`config.mk`:
```
export PLATFORM = asap7
export DESIGN_NAME = membus_arbiter_flat
export DESIGN_NICKNAME = d
export VERILOG_FILES = /design/src/rtl/membus_arbiter_if.sv /design/src/rtl/membus_arbiter.sv /design/src/flat_wrapper.sv
export SDC_FILE = /design/constraint.sdc
export NUM_CORES = 1
export LEC_CHECK = 0
export BUFFER_PORTS_ARGS = -buffer_cell BUFx4_ASAP7_75t_R
export CAP_MARGIN = 20
export CORE_ASPECT_RATIO = 0.75
export CORE_MARGIN = 1
export CORE_UTILIZATION = 39
export CORNER = BC
export DETAILED_ROUTE_END_ITERATION = 10
export HOLD_SLACK_MARGIN = 5.0
export PLACE_DENSITY = 0.89
export SYNTH_ARGS = -nofsm -noshare
export SYNTH_HDL_FRONTEND = slang
export SYNTH_SLANG_ARGS = --single-unit
export TNS_END_PERCENT = 5
```
`constraint.sdc`:
```
# times in ps, capacitances in fF
create_clock -name clk -period 235 [get_ports clk]
set_clock_uncertainty 20 [all_clocks]
set_input_delay 23.5 -clock clk [delete_from_list [all_inputs] [get_ports clk]]
set_output_delay 23.5 -clock clk [all_outputs]
set_load 3 [all_outputs]
```
`src/rtl/membus_arbiter_if.sv`:
```
// Client and memory-side bus bundle for membus_arbiter.
// The c_lock signal exists only when MEMBUS_LOCK_EN is defined.
interface membus_arbiter_if #(
   parameter int NUM_CLIENTS = 4,
   parameter int ADDR_WIDTH  = 12,
   parameter int DATA_WIDTH  = 8
);
   logic [NUM_CLIENTS-1:0]            c_req;
   logic [NUM_CLIENTS-1:0]            c_we;
   logic [NUM_CLIENTS*ADDR_WIDTH-1:0] c_addr;
   logic [NUM_CLIENTS*DATA_WIDTH-1:0] c_w_data;
   logic [NUM_CLIENTS-1:0]            c_gnt;
   logic [NUM_CLIENTS-1:0]            c_r_valid;
   logic [DATA_WIDTH-1:0]             c_r_data;
`ifdef MEMBUS_LOCK_EN
   logic [NUM_CLIENTS-1:0]            c_lock;
`endif
   logic [ADDR_WIDTH-1:0]             mem_addr;
   logic [DATA_WIDTH-1:0]             mem_w_data;
   logic                              mem_we;
   logic [DATA_WIDTH-1:0]             mem_r_data;

   modport master (
`ifdef MEMBUS_LOCK_EN
      output c_lock,
`endif
      output c_req, c_we, c_addr, c_w_data, mem_r_data,
      input  c_gnt, c_r_valid, c_r_data, mem_addr, mem_w_data, mem_we
   );

   modport slave (
`ifdef MEMBUS_LOCK_EN
      input  c_lock,
`endif
      input  c_req, c_we, c_addr, c_w_data, mem_r_data,
      output c_gnt, c_r_valid, c_r_data, mem_addr, mem_w_data, mem_we
   );
endinterface

```
`src/rtl/membus_arbiter.sv`:
```
// Round-robin arbiter of NUM_CLIENTS clients onto one synchronous memory port.
// Optional bus lock is compiled in with MEMBUS_LOCK_EN.
//
// Lock FSM (MEMBUS_LOCK_EN only)
//   state  | meaning
//   ARB    | round-robin arbitration among all requesters
//   LOCKED | only the lock owner may be granted; priority pointer frozen
module membus_arbiter #(
   parameter int NUM_CLIENTS  = 4,
   parameter int ADDR_WIDTH   = 12,
   parameter int DATA_WIDTH   = 8,
   parameter int READ_LATENCY = 1
) (
   input logic             clk,
   input logic             rst_n,
   membus_arbiter_if.slave bus
);
   localparam int PTR_W = (NUM_CLIENTS > 1) ? $clog2(NUM_CLIENTS) : 1;

   logic [PTR_W-1:0]       ptr;
   logic [PTR_W-1:0]       ptr_nxt;
   logic [NUM_CLIENTS-1:0] req_eff;
   logic [NUM_CLIENTS-1:0] gnt;
   logic [PTR_W-1:0]       gnt_idx;
   logic                   gnt_any;
   logic [PTR_W:0]         scan;
   logic                   ptr_hold;
   logic [PTR_W-1:0]       sel;
   logic [NUM_CLIENTS-1:0] rd_pipe [READ_LATENCY];

`ifdef MEMBUS_LOCK_EN
   typedef enum logic {ARB, LOCKED} lock_state_t;

   lock_state_t      lock_state;
   logic [PTR_W-1:0] owner;

   always_ff @(posedge clk or negedge rst_n) begin
      if (!rst_n) begin
         lock_state <= ARB;
         owner      <= '0;
      end else begin
         case (lock_state)
            ARB: begin
               if (gnt_any && bus.c_lock[gnt_idx]) begin
                  lock_state <= LOCKED;
                  owner      <= gnt_idx;
               end
            end
            LOCKED: begin
               if (!bus.c_lock[owner]) lock_state <= ARB;
            end
            default: lock_state <= ARB;
         endcase
      end
   end

   assign req_eff  = (lock_state == LOCKED) ? (bus.c_req & (NUM_CLIENTS'(1) << owner)) : bus.c_req;
   assign ptr_hold = (lock_state == LOCKED);
`else
   assign req_eff  = bus.c_req;
   assign ptr_hold = 1'b0;
`endif

   always_comb begin
      gnt     = '0;
      gnt_idx = '0;
      gnt_any = 1'b0;
      scan    = '0;
      for (int i = 0; i < NUM_CLIENTS; i++) begin
         scan = {1'b0, ptr} + (PTR_W+1)'(i);
         if (scan >= (PTR_W+1)'(NUM_CLIENTS)) scan = scan - (PTR_W+1)'(NUM_CLIENTS);
         if (!gnt_any && req_eff[scan[PTR_W-1:0]]) begin
            gnt_any = 1'b1;
            gnt_idx = scan[PTR_W-1:0];
         end
      end
      // grants stay masked during reset even if clients hold c_req
      if (!rst_n) gnt_any = 1'b0;
      if (gnt_any) gnt[gnt_idx] = 1'b1;
   end

   assign ptr_nxt = (gnt_idx == PTR_W'(NUM_CLIENTS - 1)) ? '0 : gnt_idx + PTR_W'(1);

   always_ff @(posedge clk or negedge rst_n) begin
      if (!rst_n) begin
         ptr <= '0;
      end else if (gnt_any && !ptr_hold) begin
         ptr <= ptr_nxt;
      end
   end

   assign sel            = gnt_any ? gnt_idx : '0;
   assign bus.c_gnt      = gnt;
   assign bus.mem_we     = gnt_any & bus.c_we[gnt_idx];
   assign bus.mem_addr   = bus.c_addr[sel*ADDR_WIDTH +: ADDR_WIDTH];
   assign bus.mem_w_data = bus.c_w_data[sel*DATA_WIDTH +: DATA_WIDTH];

   // one-hot read tags travel alongside the memory's read latency
   always_ff @(posedge clk or negedge rst_n) begin
      if (!rst_n) begin
         for (int s = 0; s < READ_LATENCY; s++) rd_pipe[s] <= '0;
      end else begin
         rd_pipe[0] <= gnt & ~bus.c_we;
         for (int s = 1; s < READ_LATENCY; s++) rd_pipe[s] <= rd_pipe[s-1];
      end
   end

   assign bus.c_r_valid = rd_pipe[READ_LATENCY-1];
   assign bus.c_r_data  = bus.mem_r_data;
endmodule
```
`src/flat_wrapper.sv`:
```
// flat-port wrapper written by rule: the top's interface ports become plain ports
module membus_arbiter_flat 
#(
   parameter int NUM_CLIENTS  = 4,
   parameter int ADDR_WIDTH   = 12,
   parameter int DATA_WIDTH   = 8,
   parameter int READ_LATENCY = 1
)
  (clk, rst_n, bus_c_req, bus_c_we, bus_c_addr, bus_c_w_data, bus_mem_r_data, bus_c_gnt, bus_c_r_valid, bus_c_r_data, bus_mem_addr, bus_mem_w_data, bus_mem_we);
  membus_arbiter_if #(.NUM_CLIENTS(NUM_CLIENTS), .ADDR_WIDTH(ADDR_WIDTH), .DATA_WIDTH(DATA_WIDTH)) bus_i ();
  input logic clk;
  input logic rst_n;
  input wire logic [$bits(bus_i.c_req)-1:0] bus_c_req;
  input wire logic [$bits(bus_i.c_we)-1:0] bus_c_we;
  input wire logic [$bits(bus_i.c_addr)-1:0] bus_c_addr;
  input wire logic [$bits(bus_i.c_w_data)-1:0] bus_c_w_data;
  input wire logic [$bits(bus_i.mem_r_data)-1:0] bus_mem_r_data;
  output wire logic [$bits(bus_i.c_gnt)-1:0] bus_c_gnt;
  output wire logic [$bits(bus_i.c_r_valid)-1:0] bus_c_r_valid;
  output wire logic [$bits(bus_i.c_r_data)-1:0] bus_c_r_data;
  output wire logic [$bits(bus_i.mem_addr)-1:0] bus_mem_addr;
  output wire logic [$bits(bus_i.mem_w_data)-1:0] bus_mem_w_data;
  output wire logic [$bits(bus_i.mem_we)-1:0] bus_mem_we;
  assign bus_i.c_req = bus_c_req;
  assign bus_i.c_we = bus_c_we;
  assign bus_i.c_addr = bus_c_addr;
  assign bus_i.c_w_data = bus_c_w_data;
  assign bus_i.mem_r_data = bus_mem_r_data;
  assign bus_c_gnt = bus_i.c_gnt;
  assign bus_c_r_valid = bus_i.c_r_valid;
  assign bus_c_r_data = bus_i.c_r_data;
  assign bus_mem_addr = bus_i.mem_addr;
  assign bus_mem_w_data = bus_i.mem_w_data;
  assign bus_mem_we = bus_i.mem_we;
  membus_arbiter #(.NUM_CLIENTS(NUM_CLIENTS), .ADDR_WIDTH(ADDR_WIDTH), .DATA_WIDTH(DATA_WIDTH), .READ_LATENCY(READ_LATENCY)) u_core (.clk(clk), .rst_n(rst_n), .bus(bus_i));
endmodule
```
==> results of run 1 <==
==> cell families after synthesis <==
| family | count (synthesis) | synth area share [%] |
|---|---|---|
| AO/OA/AOI/OAI | 73 | 44.4 |
| buffers and inverters | 34 | 13.2 |
| flip-flops | 6 | 12.6 |
| AND/OR/NAND/NOR | 60 | 29.6 |
| other | 1 | 0.243 |
==> power groups by stage <==
stage | sequential, W | combinational (W) | clock, W
after CTS | 0.0000416 | 0.000452 | 0.0000304
final | 0.0000415 | 0.000451 | 0.0000303
after global routing | 0.0000417 | 0.000466 | 0.0000321
after floorplan | 0.0000452 | 0.000264 | 0
after detailed placement | 0.0000421 | 0.000422 | 0
after global placement | 0.0000418 | 0.000420 | 0
==> per-layer routing <==
layer  GRT usage [%]  vias up  share of wire (%)
M6             0.159        0                  0
M1                 -      845                  -
M7                 0        -                  0
M3              17.8      177                 40
M2              19.1     1067                 35
M5              3.18        4                8.0
M4              6.93       66                 17
==> layout make-up <==
| class | instances | area, um2 | share of cell area (%) |
|---|---|---|---|
| Tie cell | 6 | 0.262 | 0.796 |
| Multi-Input combinational cell | 134 | 13.5 | 40.9 |
| Sequential cell | 6 | 2.27 | 6.90 |
| Inverter | 13 | 0.598 | 1.81 |
| Clock buffer | 3 | 0.219 | 0.663 |
| Tap cell | 42 | 1.22 | 3.71 |
| Timing Repair Buffer | 141 | 14.9 | 45.2 |
==> timing repair <==
action,4_1_cts,5_1_grt
gates resized for setup,28,0
endpoints found under the setup margin,24,25
endpoints found under the hold margin,10,0
cloned,1,0
pin swaps,13,2
hold buffers,8,0
==> cells in the final DEF (no fill, tap or decap) <==
master	synthesis	routed
BUFx4	0	104
DFFASRHQNx1	6	6
AND2x2	45	45
AND2x6	0	1
AO211x2	1	1
AND3x1	1	1
INVx2	2	2
BUFx2	16	11
TIEHIx1	1	6
OR2x2	1	1
AO221x2	1	1
AO22x2	1	2
OR3x1	2	2
OR4x1	1	1
OA21x2	2	2
BUFx4f	0	2
AOI21x1	1	1
OA211x2	2	2
OA22x2	20	20
BUFx3	2	8
AO21x1	44	44
AND2x4	1	1
NAND2x1	5	5
NOR2x1	4	4
BUFx6f	3	19
INVx1	11	11
==> worst max path at each step <==
stage,startpoint,endpoint,slack [ps],cells past startpoint
2_1_floorplan,u_core.ptr[1],bus_mem_w_data[6],3,7
3_3_place_gp,u_core.ptr[1],bus_mem_addr[9],-6,8
3_5_place_dp,u_core.ptr[1],bus_mem_addr[9],-9,8
4_1_cts,u_core.ptr[1],bus_mem_we,-36,8
5_1_grt,u_core.ptr[1],bus_mem_we,-41,8
6_report,u_core.ptr[1],bus_mem_we,-37,8
==> stage by stage <==
step / instances / total power [W] / hold slack [ps] / utilization [%]
CTS: 345 / 0.000524 / 7.05 / 74.8
floorplan: 179 / 0.000309 / -13.4 / -
global route: 345 / 0.000539 / 8.21 / 74.8
finish: 345 / 0.000523 / 7.74 / 74.8
detailed placement: 333 / 0.000464 / 17.2 / 71.3
global placement: 333 / 0.000462 / 17.1 / 71.3
==> worst reg2reg max path, stage delays in order (launching register included) <==
cell         delay, ps
DFFASRHQNx1         45
BUFx3               22
NAND2x1             11
OA21x2              16
OA211x2             26
BUFx6f              17
INVx1               11
NAND2x1             16
OA211x2             22
==> sequential cells by signal, indices dropped and copies added, names as in the netlist <==
register and cells:
u_core.ptr 2, u_core.bus.c_r_valid 4
==> results.md, run 1 <==
* Area leader, netlist: AND2x2
* Synth-to-Final Area Change at 83.2%
* Top post-synthesis cells by area: AND2x2, AO21x1, OA22x2
* Syn_area_per_cell at 0.103 um2
* Final setup violation count at 25
* Leak at 22.7 nW
* CTS tree: built
* CTS clk-pin slew, worst paths at 9 ps
* WP buf/inv at 3
* Gp weighted congestion at 0.549
* Num rows at 21
* Hold path cells at 4
* TritonCTS buffer count at 3
* Cell chain of the critical path: BUFx3 > OR3x1 > OA211x2 > BUFx6f > AND2x2 > AO21x1 > AO22x2 > BUFx6f
* Sequential share of power at 7.9%
* Distinct cells, synth at 24
* Die area at 77.6 um2
* Clock Tree Buf Depth at 2
* Die height at 7.89 um
* Dpl ws at -9.12 ps
* Slew @ Worst Pin at 32.3 ps
* I/O pin cnt at 135
* Placed cell areas at 31.4 um2
* Max Clock Freq at 3.68 GHz
* Final WS setup at -36.9 ps
* Post-synth top cells: AND2x2, AO21x1, OA22x2, BUFx2, INVx1
* Largest net degree at the start of global routing at 20
* Wl on M2 at 219 um
* Final slew viol count at 0
* Hpwl dp at 503 um
* CP Max Fanout at 6
* Area share of the largest cell type after synthesis at 21.9%
* Vias per cell at 6.26
* # H-tree levels at 1
* Largest stage delay, worst path at 45 ps
* Input/output buffers at 118
* WHS Endpoint: u_core.bus.c_r_valid[2]
* Crit path required time at 192 ps
* Start point of the worst hold path: bus_c_we[2]
* Post-synthesis sequential area ratio at 12.6%
* Comb pwr share at 86.3%
* Crit. End Element: output pin
* Grt ovf at 0
* Vias in the first global route at 2116
* DR WL/cell at 1.81 um
* M4 wire len at 106 um
* Most frequent cell after synthesis: AND2x2
* CP delay by family, top: compound AO/OA/AOI/OAI gates
* Hold Crit Class: in2reg
* Clk sinks at 6
* Period utilisation layout at 116%
* Initial Utilization at 40.8%
* Routed WL at 624 um
* Fin. Hold Viols at 0
* Violated checks: negative setup slack
* Most used cell, CP: BUFx6f
* Worst path slowest cell: DFFASRHQNx1
* Period minus WS final at 272 ps
* Status: finished with violations
* Final nets at 403
* ANT cells at 0
* Critical path class: reg2out
* R2r endpoint: u_core.ptr[1]
* Clk root buf: BUFx2
* Fraction of layout cells with a size suffix above 1 at 73.3%
* R2R setup slack at 16 ps
* P_sw at 0.000194 W
* Global-route wire length before repair at 961 um
* Reg2reg start: u_core.ptr[1]
* Yosys warns at 1
* Post-synth ARST share at 100%
* Power per cell area at 15800 nW/um2
* Relative slew slack at 89.9%
* Worst-Skew Late Latency at 26 ps
* 1st-iter DRT viols at 26
* Flip-flop and latch count after synthesis at 6
* Gate Count Post-Synth at 174
* First-pass DRT Iterations at 2
* M3 wire len at 247 um
* Crit path launch type: flip-flop
* DRC Markers at 0
* Peak VDD IR at 4.10 mV
* Fillers at 248
* Prevailing post-synth register cell: DFFASRHQNx1
* Clk network pwr share at 5.8%
* Mapped cell area at 18.0 um2
* Fin area at 33.0 um2
* Area of the core at 44.1 um2
* Internal power at 0.000329 W
* Switching share of total power at 37.1%
* Gr usage total at 9.59%
* Maxcap violations at 0
* Unrepaired setup endpoints after global routing: yes
* Vias at 2159
* R2R cell count at 8
* ANT nets after route at 0
* CP arrival at 228 ps
* Die X at 9.85 um
* Setup repair bufs after CTS at 0
* Fin Setup TNS at -746 ps
No activity file was read; power rests on OpenSTA's default activity.
==> run 2: changes to the inputs <==
- CORE_MARGIN: 1 -> 0.75
- SKIP_CTS_REPAIR_TIMING: unset -> 1
==> run 2 against run 1 <==
The flow still finishes with violations (negative setup slack). Via count unchanged. Die area fell by 11%. Combinational power increased by 4%. Sequential share of layout area down 0.13 points. Sequential power about the same. Cell area rose by 1.9%. Worst setup slack worse by 1.5 ps. Power up 3.0%. Critical path depth stayed put. Flip-flop and latch count stayed put. Core utilization is 0.90 points higher.
==> results.md, run 2 (synthesis results as in run 1) <==
* Non-filler cells in the finished layout at 350
* ANT cells at 0
* Fin. Hold Viols at 0
* Fin area at 33.6 um2
* Number of placed instances, taps included at 333
* Hpwl dp at 470 um
* Crit path required time at 192 ps
* Worst path slowest cell: DFFASRHQNx1
* Global-route wire length before repair at 869 um
* Final WS setup at -38.4 ps
* Hold path cells at 4
* Most used cell, CP: BUFx6f
* TritonCTS buffer count at 3
* Largest net degree at the start of global routing at 27
* DR WL/cell at 1.73 um
* Fin Setup TNS at -764 ps
* Comb pwr share at 86.8%
* R2R setup slack at 19 ps
* First-pass DRT Iterations at 2
* WHS Endpoint: u_core.bus.c_r_valid[2]
* Slew @ Worst Pin at 34.1 ps
* Clk root buf: BUFx2
* Grt peak-use layer: M2
* GR Util M4 at 6.45%
* Switching share of total power at 36.9%
* Power per cell area at 16000 nW/um2
* Final nets at 408
* Max FFs per register at 4
* Grt M3 use at 17.0%
* Routed WL at 604 um
* Initial Utilization at 40.6%
* CP arrival at 230 ps
* Post-layout power at 0.000539 W
* Vias in the first global route at 2075
* Status: finished with violations
* Period utilisation layout at 116%
* Hold Crit Class: in2reg
* # H-tree levels at 1
* Reg2reg start: u_core.ptr[1]
* Internal power at 0.000340 W
* CTS clk-pin slew, worst paths at 9 ps
* Die X at 9.35 um
* Fin Hold WS at 7.56 ps
* CTS tree: built
* Fillers at 250
* R2r endpoint: u_core.ptr[1]
* Grt ovf at 0
* Num rows at 21
* P_sw at 0.000199 W
* Unrepaired setup endpoints after global routing: yes
* Max Clock Freq at 3.66 GHz
* Largest stage delay, worst path at 45 ps
* Cell chain of the critical path: BUFx3 > OR3x1 > OA211x2 > BUFx6f > AND2x2 > AO21x1 > AO22x2 > BUFx6f
* Crit. End Element: output pin
* Crit path launch type: flip-flop
* 1st-iter DRT viols at 20
* DRC Markers at 0
* Leading cell type in the layout, fill and taps excluded: BUFx4
* Clk network pwr share at 5.5%
* Period minus WS final at 273 ps
* Global routing usage on M2 at 20.6%
* Start point of the worst hold path: bus_c_we[2]
* Vias per cell at 6.17
* R2R cell count at 6
* Final setup violation count at 25
* CP Max Fanout at 6
* Final slew viol count at 0
* Commonest non-fill, non-tap cells in the layout: BUFx4, AND2x2, AO21x1, BUFx6f, OA22x2
* Die area at 69.0 um2
* Critical path class: reg2out
* Input/output buffers at 118
* Die height at 7.39 um
* I/O pin cnt at 135
* Clk sinks at 6
* Synth-to-Final Area Change at 86.6%
* Gr usage total at 9.68%
* Area of the core at 44.4 um2
* Violated checks: negative setup slack
* Gp weighted congestion at 0.579
* Vias at 2159
* Relative slew slack at 89.3%
* Worst-Skew Late Latency at 26 ps
* Maxcap violations at 0
* ANT nets after route at 0
* Clock Tree Buf Depth at 2
* Placed cell areas at 31.3 um2
* Leak at 23.3 nW
* Peak VDD IR at 4.45 mV
* Sequential share of power at 7.7%
* Fraction of layout cells with a size suffix above 1 at 74.4%
## run 2: cell type report
type,count,area [um2],area share (%)
inverters,13,0.612,1.82
flip-flops and latches,6,2.27,6.77
well taps,42,1.22,3.64
tie cells,6,0.262,0.781
repair buffers,146,15.5,46.0
multi-input cells,134,13.6,40.3
clock buffers,3,0.219,0.651
## run 2: layer usage
metal	vias to the layer above	wire, um
M1	855	-
M2	1038	209
M3	194	244
M4	66	108
M5	6	40
M6	0	1
M7	-	0
## run 2: how the worst max path moves through the flow
stage	start	cells past startpoint	endpoint
4_1_cts	u_core.ptr[1]	8	bus_mem_w_data[6]
2_1_floorplan	u_core.ptr[1]	7	bus_mem_w_data[6]
5_1_grt	u_core.ptr[1]	8	bus_mem_we
3_5_place_dp	u_core.ptr[1]	8	bus_mem_w_data[5]
6_report	u_core.ptr[1]	8	bus_mem_we
3_3_place_gp	u_core.ptr[1]	8	bus_mem_w_data[4]
## run 2: critical path, delay by kind of cell, from the launching register on
family,cells,cell delay [ps]
buffers and inverters,3,52
AND/OR/NAND/NOR,2,34
flip-flops,1,45
AO/OA/AOI/OAI,3,69
## run 2: per-stage QoR
stage	setup WS, ps	util, %
after floorplan	2.73	-
after global placement	-6.24	70.5
after detailed placement	-9.73	70.5
after CTS	-38.7	71.0
after global routing	-43.7	75.7
final	-38.4	75.7
## run 2: power by group through the flow
stage | clock, W | sequential (W) | combinational, W
4_1_cts | 0.0000297 | 0.0000416 | 0.000417
3_5_place_dp | 0 | 0.0000421 | 0.000415
3_3_place_gp | 0 | 0.0000418 | 0.000414
2_1_floorplan | 0 | 0.0000452 | 0.000264
6_report | 0.0000296 | 0.0000415 | 0.000467
5_1_grt | 0.0000310 | 0.0000420 | 0.000484
